<file path="config.mk">
export PLATFORM = asap7
export DESIGN_NAME = grn_node_lut
export DESIGN_NICKNAME = d
export VERILOG_FILES = /design/src/rtl/grn_node_lut.sv
export SDC_FILE = /design/constraint.sdc
export NUM_CORES = 1
export LEC_CHECK = 0
export BUFFER_PORTS_ARGS = -buffer_cell BUFx2_ASAP7_75t_R
export CAP_MARGIN = 25
export CORE_ASPECT_RATIO = 1.25
export CORE_MARGIN = 1
export CORE_UTILIZATION = 25
export CORNER = WC
export DETAILED_ROUTE_END_ITERATION = 6
export PLACE_DENSITY_LB_ADDON = 0.12
export SLEW_MARGIN = 20
export SYNTH_ARGS = -nofsm -noshare
export SYNTH_HDL_FRONTEND = slang
export SYNTH_SLANG_ARGS = --single-unit
</file>
<file path="constraint.sdc">
# times in ps, capacitances in fF
create_clock -name clk -period 486 [get_ports clk]
set_input_delay 97.2 -clock clk [delete_from_list [all_inputs] [get_ports clk]]
set_output_delay 97.2 -clock clk [all_outputs]
set_load 5 [all_outputs]
</file>
<file path="src/rtl/grn_node_lut.sv">
// grn_node_lut: one gene of a Boolean-network accelerator.
// It tracks a slow (s0) and a fast (s1) trajectory for tortoise/hare
// attractor detection. The next state comes from a run-time loadable truth
// table over NUM_IN regulator inputs. The node also counts s1 flips with a
// saturating counter.
module grn_node_lut #(
    parameter int unsigned NUM_IN   = 3,
    parameter int unsigned SLOW_DIV = 2,
    parameter int unsigned CNT_W    = 16
) (
    input  logic                     clk,
    input  logic                     rst,
    input  logic                     reset_nos,
    input  logic                     init_state,
    input  logic                     lut_we,
    input  logic [(1<<NUM_IN)-1:0]   lut_data,
    input  logic                     start_s0,
    input  logic                     start_s1,
    input  logic [NUM_IN-1:0]        in_s0,
    input  logic [NUM_IN-1:0]        in_s1,
    output logic                     s0,
    output logic                     s1,
    output logic                     match,
    output logic [CNT_W-1:0]         flip_cnt,
    output logic                     flip_sat
);

    localparam int unsigned LUT_W  = 1 << NUM_IN;
    localparam int unsigned PASS_W = (SLOW_DIV > 1) ? $clog2(SLOW_DIV) : 1;
    // Phase value at which the next start_s0 actually advances s0.
    localparam logic [PASS_W-1:0] PASS_LAST = PASS_W'(SLOW_DIV - 1);

    logic [LUT_W-1:0]  lut_q,  lut_d;
    logic              s0_q,   s0_d;
    logic              s1_q,   s1_d;
    logic [PASS_W-1:0] pass_q, pass_d;
    logic [CNT_W-1:0]  flip_q, flip_d;

    logic lut_s0_val;
    logic lut_s1_val;
    logic flip_full;

    // Truth-table lookups use the table registered before this edge, so a
    // step coinciding with lut_we still sees the old table.
    always_comb begin
        lut_s0_val = lut_q[in_s0];
        lut_s1_val = lut_q[in_s1];
        flip_full  = (flip_q == {CNT_W{1'b1}});
    end

    // Next-state selection for the table, both trajectories and the counters.
    always_comb begin
        lut_d  = lut_q;
        s0_d   = s0_q;
        s1_d   = s1_q;
        pass_d = pass_q;
        flip_d = flip_q;

        if (lut_we) begin
            lut_d = lut_data;
        end

        if (reset_nos) begin
            // Presetting the phase makes the very first start_s0 update s0.
            s0_d   = init_state;
            s1_d   = init_state;
            pass_d = PASS_LAST;
            flip_d = '0;
        end else begin
            if (start_s0) begin
                if (pass_q == PASS_LAST) begin
                    s0_d   = lut_s0_val;
                    pass_d = '0;
                end else begin
                    pass_d = pass_q + 1'b1;
                end
            end
            if (start_s1) begin
                s1_d = lut_s1_val;
                if ((lut_s1_val != s1_q) && !flip_full) begin
                    flip_d = flip_q + 1'b1;
                end
            end
        end
    end

    // State registers with synchronous active-high reset.
    always_ff @(posedge clk) begin
        if (rst) begin
            lut_q  <= '0;
            s0_q   <= 1'b0;
            s1_q   <= 1'b0;
            pass_q <= '0;
            flip_q <= '0;
        end else begin
            lut_q  <= lut_d;
            s0_q   <= s0_d;
            s1_q   <= s1_d;
            pass_q <= pass_d;
            flip_q <= flip_d;
        end
    end

    // Outputs derived directly from the registers.
    always_comb begin
        s0       = s0_q;
        s1       = s1_q;
        match    = ~(s0_q ^ s1_q);
        flip_cnt = flip_q;
        flip_sat = flip_full;
    end

endmodule
</file>
# [Word-level counts from Yosys, hierarchy flattened]
# Cells that the tools add are included.
[word_totals] in_bits=21 regBits=27
[op_classes] addsub=2 bitwise_logic=2 n_reduce_logical=8 eq_ne=2 muxes=12 n_lt_le_gt_ge=2
[ops] operator="16-bit by 1-bit adder with 16-bit output (second input constant)" n=1
[ops] operator="16-bit equality test (second input constant)" n=1
[ops] operator="1-bit 2-to-1 mux" n=10
[ops] operator="3-bit by 4-bit < comparator with 1-bit output (second input constant)" n=2
[ops] operator="1-bit binary-select mux with 3-bit select" n=2
[ops] operator="2-bit nonzero test" n=3
[ops] operator="2-bit AND reduction" n=2
[ops] operator="2-bit OR reduction" n=1
[ops] operator="1-bit adder (second input constant)" n=1
[ops] operator="1-bit logical AND" n=1
[ops] operator="1-bit zero test" n=1
[ops] operator="1-bit inequality test" n=1
[ops] operator="1-bit NOT" n=1
[ops] operator="1-bit bitwise XOR" n=1

# [Depth between registers and ports, before layout]
# Gate-level depths: netlist of run 1.
[depth] depth_word=5 depth_mapped=8

# [Worst setup path after synthesis of run 1]
# OpenSTA, ideal clock, no wires.
[synth_timing] kind="register -> register" startpoint="register flip_q[1], in the netlist flip_cnt[1]" endpoint="register flip_q[7], in the netlist flip_cnt[7]" t_arrival_ps=474.8 n_path_buf=1 slack_ps=-18.0 path_stages_with_launch=9 period_less_slack_ps=504.0 path_cell_list="DFFHQNx1 > OR4x1 > OR3x1 > OR4x1 > OR2x2 > AND4x2 > BUFx12f > NAND3x2 > AND3x2"
[synth_between] elab_chain_cells=4 word_cells_on_any_way=5 cone_classes="add/sub: 1; eq/ne: 1; reduce/logical: 3"
[synth_lines] item="start, declared" line_no="37" source="logic [CNT_W-1:0] flip_q, flip_d;"
[synth_lines] item="start signal, assigned" line_no="100" source="flip_q <= flip_d;"
[synth_lines] item="parallel branches: the longest is 4 deep, another holds 16-bit by 1-bit adder with 16-bit output"
# Several ways; the timed one is not identified.
# A chain may end at the register's enable or synchronous reset.

# [Worst setup path in the final report of run 1]
[layout_timing] startpoint="register flip_q[3], in the netlist flip_cnt[3]" endpoint="output flip_sat"
[layout_between] elab_chain_cells=1
[layout_lines] item="16-bit equality test" line_no="48" source="flip_full = (flip_q == {CNT_W{1'b1}});"
[layout_lines] item="end, declared" line_no="25" source="output logic flip_sat"
# Every way passes these cells.

==> impl_metrics.csv, run 1 <==
group,metric,value,unit
floorplanning,io_pins,41,
floorplanning,core-area,89.3,µm²
timing,timing.slew.headroom,0.389,
timing,setup_ws,-76.1,ps
clock_tree,postCtsHoldBufs,0,
synthesis,synth.ff_latch_count,27,
synthesis,ys_types,27,
placement,gp_congestion,0.521,
critical_path,path_buf_inv,3,
critical_path,path_max_fanout,2,
placement,dpl_worst_slack,-26.7,ps
grt,grt_pass1_vias,1707,
synthesis,syn_area,22.9,µm²
synthesis,avgSynthCellArea,0.120,µm²
outcome,status,"complete, but fails checks",
floorplanning,die_w,10.6,µm
critical_path,rr_startpoint,"flip_cnt[3]$_SDFFE_PP0P_",
placement,place_hpwl,379,µm
critical_path,cp-start-kind,"flop",
timing,finalMaxSlewViolations,0,
placement,numPortBuffers,40,
drt,first_pass_iters,2,
placement,dpl_cell_area,28.6,µm²
hold_path,hold_start,"init_state",
critical_path,cp-end-kind,"output port",
timing,tightest_slew,195,ps
synthesis,ys_seq_area_frac,0.344,
timing,grt_setup_unrepaired,"yes",
grt,grt_pass1_wl,754,µm
timing,fmax,1780,MHz
grt,gr-total-overflow,0,
clock_tree,numCtsBuffers,3,
synthesis,synth_top_area_share,0.344,
grt,grt_max_degree,17,
outcome,violations,"setup timing",
hold_path,hold_path.class,"in -> reg",
clock_tree,clockRootBuffer,"BUFx2",
floorplanning,die_y,12.7,µm
layout,final_net_count,272,
synthesis,ys_warn_count,1,
synthesis,syn-num-nets,212,
clock_tree,clockBufferDepth,2,
floorplanning,initial_core_util,0.256,
run,drv_cap,0,
grt,track_usage,0.0437,
layout,layout_commonest_cell,"BUFx2",
drt,drc,0,
drt,wl,464,µm
critical_path,slowest_delay,97,ps
critical_path,critPathArrivalTime,465,ps
power,p_per_area,3370,nW/µm²
drt,vias,1757,
layout,fin_area,29.7,µm²
critical_path,path_class,"reg -> out",
layout,final_layout_size_suffix_gt1_frac,0.480,
clock_tree,clk_pin_slew,74,ps
drt,drtIter0Drc,34,
critical_path,startpoint,"flip_cnt[3]$_SDFFE_PP0P_",
floorplanning,rows,39,
layout,area_growth,30.0,%
critical_path,cp_slowest_cell,"DFFHQNx1",
power,p_leak,0.358,µW
power,vdd_drop_max,0.844,mV
timing,timing.final.crit_period,562,ps
critical_path,cp.required,389,ps
layout,diodes,0,
synthesis,synthCells,191,
clock_tree,cts_max_level,1,
synthesis,yosysTopAreaCell,"DFFHQNx1",
critical_path,crit_family,"simple AND/OR/NAND/NOR gates",
drt,antenna_left,0,
clock_tree,clock_sinks,27,
timing,finalSetupViolations,9,
layout,mostFrequentLayoutCells,"BUFx2 (66), INVx1 (30), DFFHQNx1 (27)",
drt,routedWlPerCell,1.41,µm
clock_tree,cts_tree,"done",
critical_path,worstPathCellList,"OR4x1, OR3x1, OR4x1, OR2x2, BUFx3, INVx2, BUFx6f",
timing,finalCritPeriodShare,1.16,
timing,hold_viol_final,0,
clock_tree,clock_latency,78,ps
synthesis,synth_area_leaders,"DFFHQNx1 (34%), NAND2x1 (7.3%), OA211x2 (7.1%)",
drt,viasPerCell,5.36,
floorplanning,fp.dieArea,134,µm²
timing,clock_skew,7.63,ps
critical_path,path_common_cell,"OR4x1",
routing by layer:
layer  routed length, µm  share of wire  global-route usage
M7                     0              0                   0
M2                   185           0.40              0.0885
M4                    34          0.073              0.0183
M5                    16          0.034              0.0148
M3                   228           0.49              0.0910
M6                     0              0                   0
area by class of cell:
| type | instances | area [µm²] |
|---|---|---|
| Fill cell | 477 | 59.5 |
| Clock buffer | 4 | 0.292 |
| Inverter | 33 | 1.49 |
| Tap cell | 78 | 2.27 |
| Sequential cell | 27 | 7.87 |
| Timing Repair Buffer | 69 | 5.31 |
| Multi-Input combinational cell | 117 | 12.5 |
stage by stage:
stage               cells  hold WS, ps   util  TNS, ps  power, µW
finish                328         47.4  0.333     -116        100
global route          328         42.7  0.333     -299        104
CTS                   325         43.2  0.328     -140        101
detailed placement    318         87.4  0.320     -287       78.3
global placement      318         87.2  0.320     -265       78.2
floorplan             191         81.0      -    -31.3       73.1
cells by family (layout without fill, tap and decap cells):
| kind of cell | after synthesis | after routing | synth area share |
|---|---|---|---|
| buffers and inverters | 47 | 106 | 0.117 |
| flip-flops | 27 | 27 | 0.344 |
| AO/OA/AOI/OAI | 44 | 44 | 0.214 |
| XOR/XNOR | 3 | 3 | 0.0210 |
| AND/OR/NAND/NOR | 70 | 70 | 0.304 |
path summary, 6_finish.rpt:
kind	end	slack [ps]	depth (start not counted)
worst max-delay path	flip_sat	-76	7
worst min-delay path	s1$_SDFFE_PP0P_	47	3
worst max register to register	flip_cnt[14]$_SDFFE_PP0P_	-8	8
worst min register to register	flip_cnt[15]$_SDFFE_PP0P_	85	1
power breakdown:
part | switching [µW] | leakage [µW] | internal, µW
combinational | 11.0 | 0.282 | 11.6
clock | 16.0 | 0.00377 | 6.57
sequential | 1.42 | 0.0718 | 53.2
timing repair:
item | CTS | global route
pin swaps | 9 | 7
setup buffers | 4 | 4
endpoints found under the hold margin | 0 | 0
resized for setup | 5 | 5
endpoints found under the setup margin | 8 | 11
synthesized netlist by cell type (all sizes together):
master	n
AOI21	5
AOI211	2
OA21	3
AND2	8
AND3	11
OR5	4
INV	33
AO21	15
NAND2	19
XNOR2	3
AND5	1
OR4	5
AO211	1
DFFHQN	27
NOR2	9
OA211	14
OR2	2
NAND3	2
OAI21	4
AND4	3
BUF	14
OR3	6
worst reg2reg max path, delay by kind of cell, from the launching register on:
kind	cells	stage delay (ps)
flops	1	97
simple gates	5	285
compound gates	1	38
buf+inv	2	55
registers in the layout (all words and copies together) (netlist names):
register,flops
lut_q,8
flip_cnt,16
s1,1
pass_q,1
s0,1
(Power assumes the default switching activity.)
==> run 2: changes to the inputs <==
--- a/config.mk
+++ b/config.mk
@@ -5,6 +5,7 @@
 export SDC_FILE = /design/constraint.sdc
 export NUM_CORES = 1
 export LEC_CHECK = 0
+export ABC_AREA = 1
 export BUFFER_PORTS_ARGS = -buffer_cell BUFx2_ASAP7_75t_R
 export CAP_MARGIN = 25
 export CORE_ASPECT_RATIO = 1.25
==> impl_metrics.csv, run 2 <==
group,metric,value,unit
synthesis,synth.ff_latch_count,27,
synthesis,synth_most_common_cell,"INVx1",
timing,finalCritPeriodShare,0.960,
timing,grt_setup_unrepaired,"no",
synthesis,syn-num-nets,262,
timing,tightest_slew,138,ps
timing,timing.final.crit_period,466,ps
critical_path,cp-start-kind,"flop",
floorplanning,io_pins,41,
synthesis,synthArstFlopShare,0,
synthesis,ys_seq_area_frac,0.262,
synthesis,yosysTopAreaCell,"DFFHQNx1",
placement,gp_congestion,0.511,
critical_path,cp-end-kind,"output port",
timing,fmax,2140,MHz
critical_path,critPathArrivalTime,369,ps
critical_path,rr_worst_depth,7,
clock_tree,cts_max_level,1,
synthesis,avgSynthCellArea,0.125,µm²
floorplanning,fp.dieArea,168,µm²
layout,mostFrequentLayoutCells,"BUFx2 (49), INVx1 (38), AOI21x1 (28)",
drt,antenna_left,0,
drt,first_pass_iters,3,
layout,diodes,0,
layout,final_net_count,308,
layout,largest_register_ff_count,16,
timing,timing.slew.headroom,0.569,
drt,drc,0,
timing,finalMaxSlewViolations,0,
critical_path,startpoint,"flip_cnt[4]$_SDFFE_PP0P_",
layout,layout_commonest_cell,"BUFx2",
timing,finalSetupViolations,0,
critical_path,rr_startpoint,"flip_cnt[4]$_SDFFE_PP0P_",
clock_tree,clockRootBuffer,"BUFx4",
power,p_leak,0.394,µW
drt,wl,627,µm
outcome,status,"complete, no violations",
grt,gr-total-overflow,0,
power,p_per_area,3180,nW/µm²
grt,grt_pass1_wl,1.03,mm
synthesis,synth_area_leaders,"DFFHQNx1 (26%), AOI21x1 (11%), OAI21x1 (9.3%)",
synthesis,dominantRegCellSynth,"DFFHQNx1",
floorplanning,core-area,119,µm²
synthesis,synth_top_area_share,0.262,
grt,grt_pass1_vias,2120,
critical_path,path_class,"reg -> out",
critical_path,path_max_fanout,4,
power,vdd_drop_max,0.950,mV
layout,final_layout_size_suffix_gt1_frac,0.392,
critical_path,cp.required,389,ps
clock_tree,clock_sinks,27,
clock_tree,clk_pin_slew,44,ps
run,drv_cap,0,
synthesis,ys_warn_count,1,
grt,grt_max_degree,15,
hold_path,hold_start,"lut_data[7]",
timing,tns,0,ps
drt,wl_m3,341,µm
clock_tree,numCtsBuffers,3,
drt,routed-wl-m4,35,µm
timing,hold_viol_final,0,
floorplanning,die_w,11.8,µm
drt,drtIter0Drc,35,
drt,wl_m2,225,µm
layout,postLayoutCoreUtil,0.299,
synthesis,synthCells,241,
drt,viasPerCell,5.33,
placement,numPortBuffers,40,
hold_path,whs_path_depth,2,
hold_path,hold_path.class,"in -> reg",
floorplanning,initial_core_util,0.253,
grt,track_usage,0.0484,
layout,area_growth,18.3,%
synthesis,synthTopCellsByCount,"INVx1 (38), AOI21x1 (28), DFFHQNx1 (27), NOR2x1 (25), OA21x2 (25)",
clock_tree,postCtsHoldBufs,0,
layout,fill_cells,610,
floorplanning,die_y,14.3,µm
drt,routedWlPerCell,1.67,µm
drt,vias,2005,
synthesis,syn_area,30.0,µm²
synthesis,ys_types,30,
clock_tree,cts_tree,"done",
clock_tree,clock_latency,80,ps
clock_tree,clockBufferDepth,2,
floorplanning,rows,45,
timing,clock_skew,4.33,ps
placement,place_hpwl,513,µm
==> run 2: changes by cell type in the layout (fill, tap and decap cells not counted), moves of 14 or more <==
cell,previous run,this run
AOI21x1,5,28
OA21x2,3,25
OAI21x1,4,24
BUFx2,66,49
NOR2x1,9,25
OA211x2,14,0
==> run 2: worst paths after layout <==
kind	to	slack, ps
max	flip_sat	20
max reg2reg	flip_cnt[10]$_SDFFE_PP0P_	88
min	lut_q[7]$_SDFFE_PP0P_	46
min reg2reg	flip_cnt[13]$_SDFFE_PP0P_	86
==> run 2: logic make-up (layout without fill, tap and decap cells) <==
logic type	after synthesis	after routing	share of synthesized area
xor gates and xnor gates	9	9	0.0481
and+or+nand+nor	69	69	0.267
DFF	27	27	0.262
buffers and inverters	53	98	0.114
AOI/OAI and AO/OA	83	83	0.309
==> run 2: cell type report <==
type | count | area [µm²] | share of cell area
sequential | 27 | 7.87 | 0.222
inverter | 43 | 2.04 | 0.0575
clock buffer | 4 | 0.379 | 0.0107
tap | 90 | 2.62 | 0.0739
multi-input combinational | 161 | 18.7 | 0.528
timing repair buffer | 51 | 3.85 | 0.108
==> run 2: timing repair <==
action / in CTS / in global routing
setup buffers: 2 / 2
gates resized for setup: 0 / 1
setup endpoints to repair: 1 / 1
==> run 2: metrics by stage <==
| stage | area [µm²] | std cells | total power (µW) | hold slack, ps | setup WS, ps |
|---|---|---|---|---|---|
| after detailed placement | 34.8 | 368 | 89.1 | 86.4 | 32.6 |
| after global placement | 34.8 | 368 | 89.2 | 86.1 | 37.6 |
| final | 35.5 | 376 | 113 | 45.9 | 19.7 |
| after floorplan | 30.0 | 241 | 84.1 | 82.3 | 53.3 |
| after global routing | 35.5 | 376 | 118 | 39.6 | 2.36 |
| after CTS | 35.4 | 374 | 115 | 42.4 | 2.61 |
==> run 2: report_power, final <==
part | switching (µW) | leakage (µW) | internal, µW
Clock | 16.3 | 0.00589 | 10.4
Sequential | 1.55 | 0.0715 | 53.0
Combinational | 19.3 | 0.317 | 12.1
==> run 2: metal layers <==
metal | GRT usage | share of wire | vias up
M2 | 0.0920 | 0.36 | 1065
M5 | 0.0196 | 0.041 | 0
M7 | 0 | 0 | -
M1 | - | - | 865
M4 | 0.0142 | 0.056 | 24
M6 | 0 | 0 | 0
M3 | 0.107 | 0.54 | 51
==> run 2: worst max-delay path: stages (launching register included) <==
cell and delay [ps]:
DFFHQNx1 104, NOR2x1 35, AND4x2 69, AND2x4 37, BUFx2 42
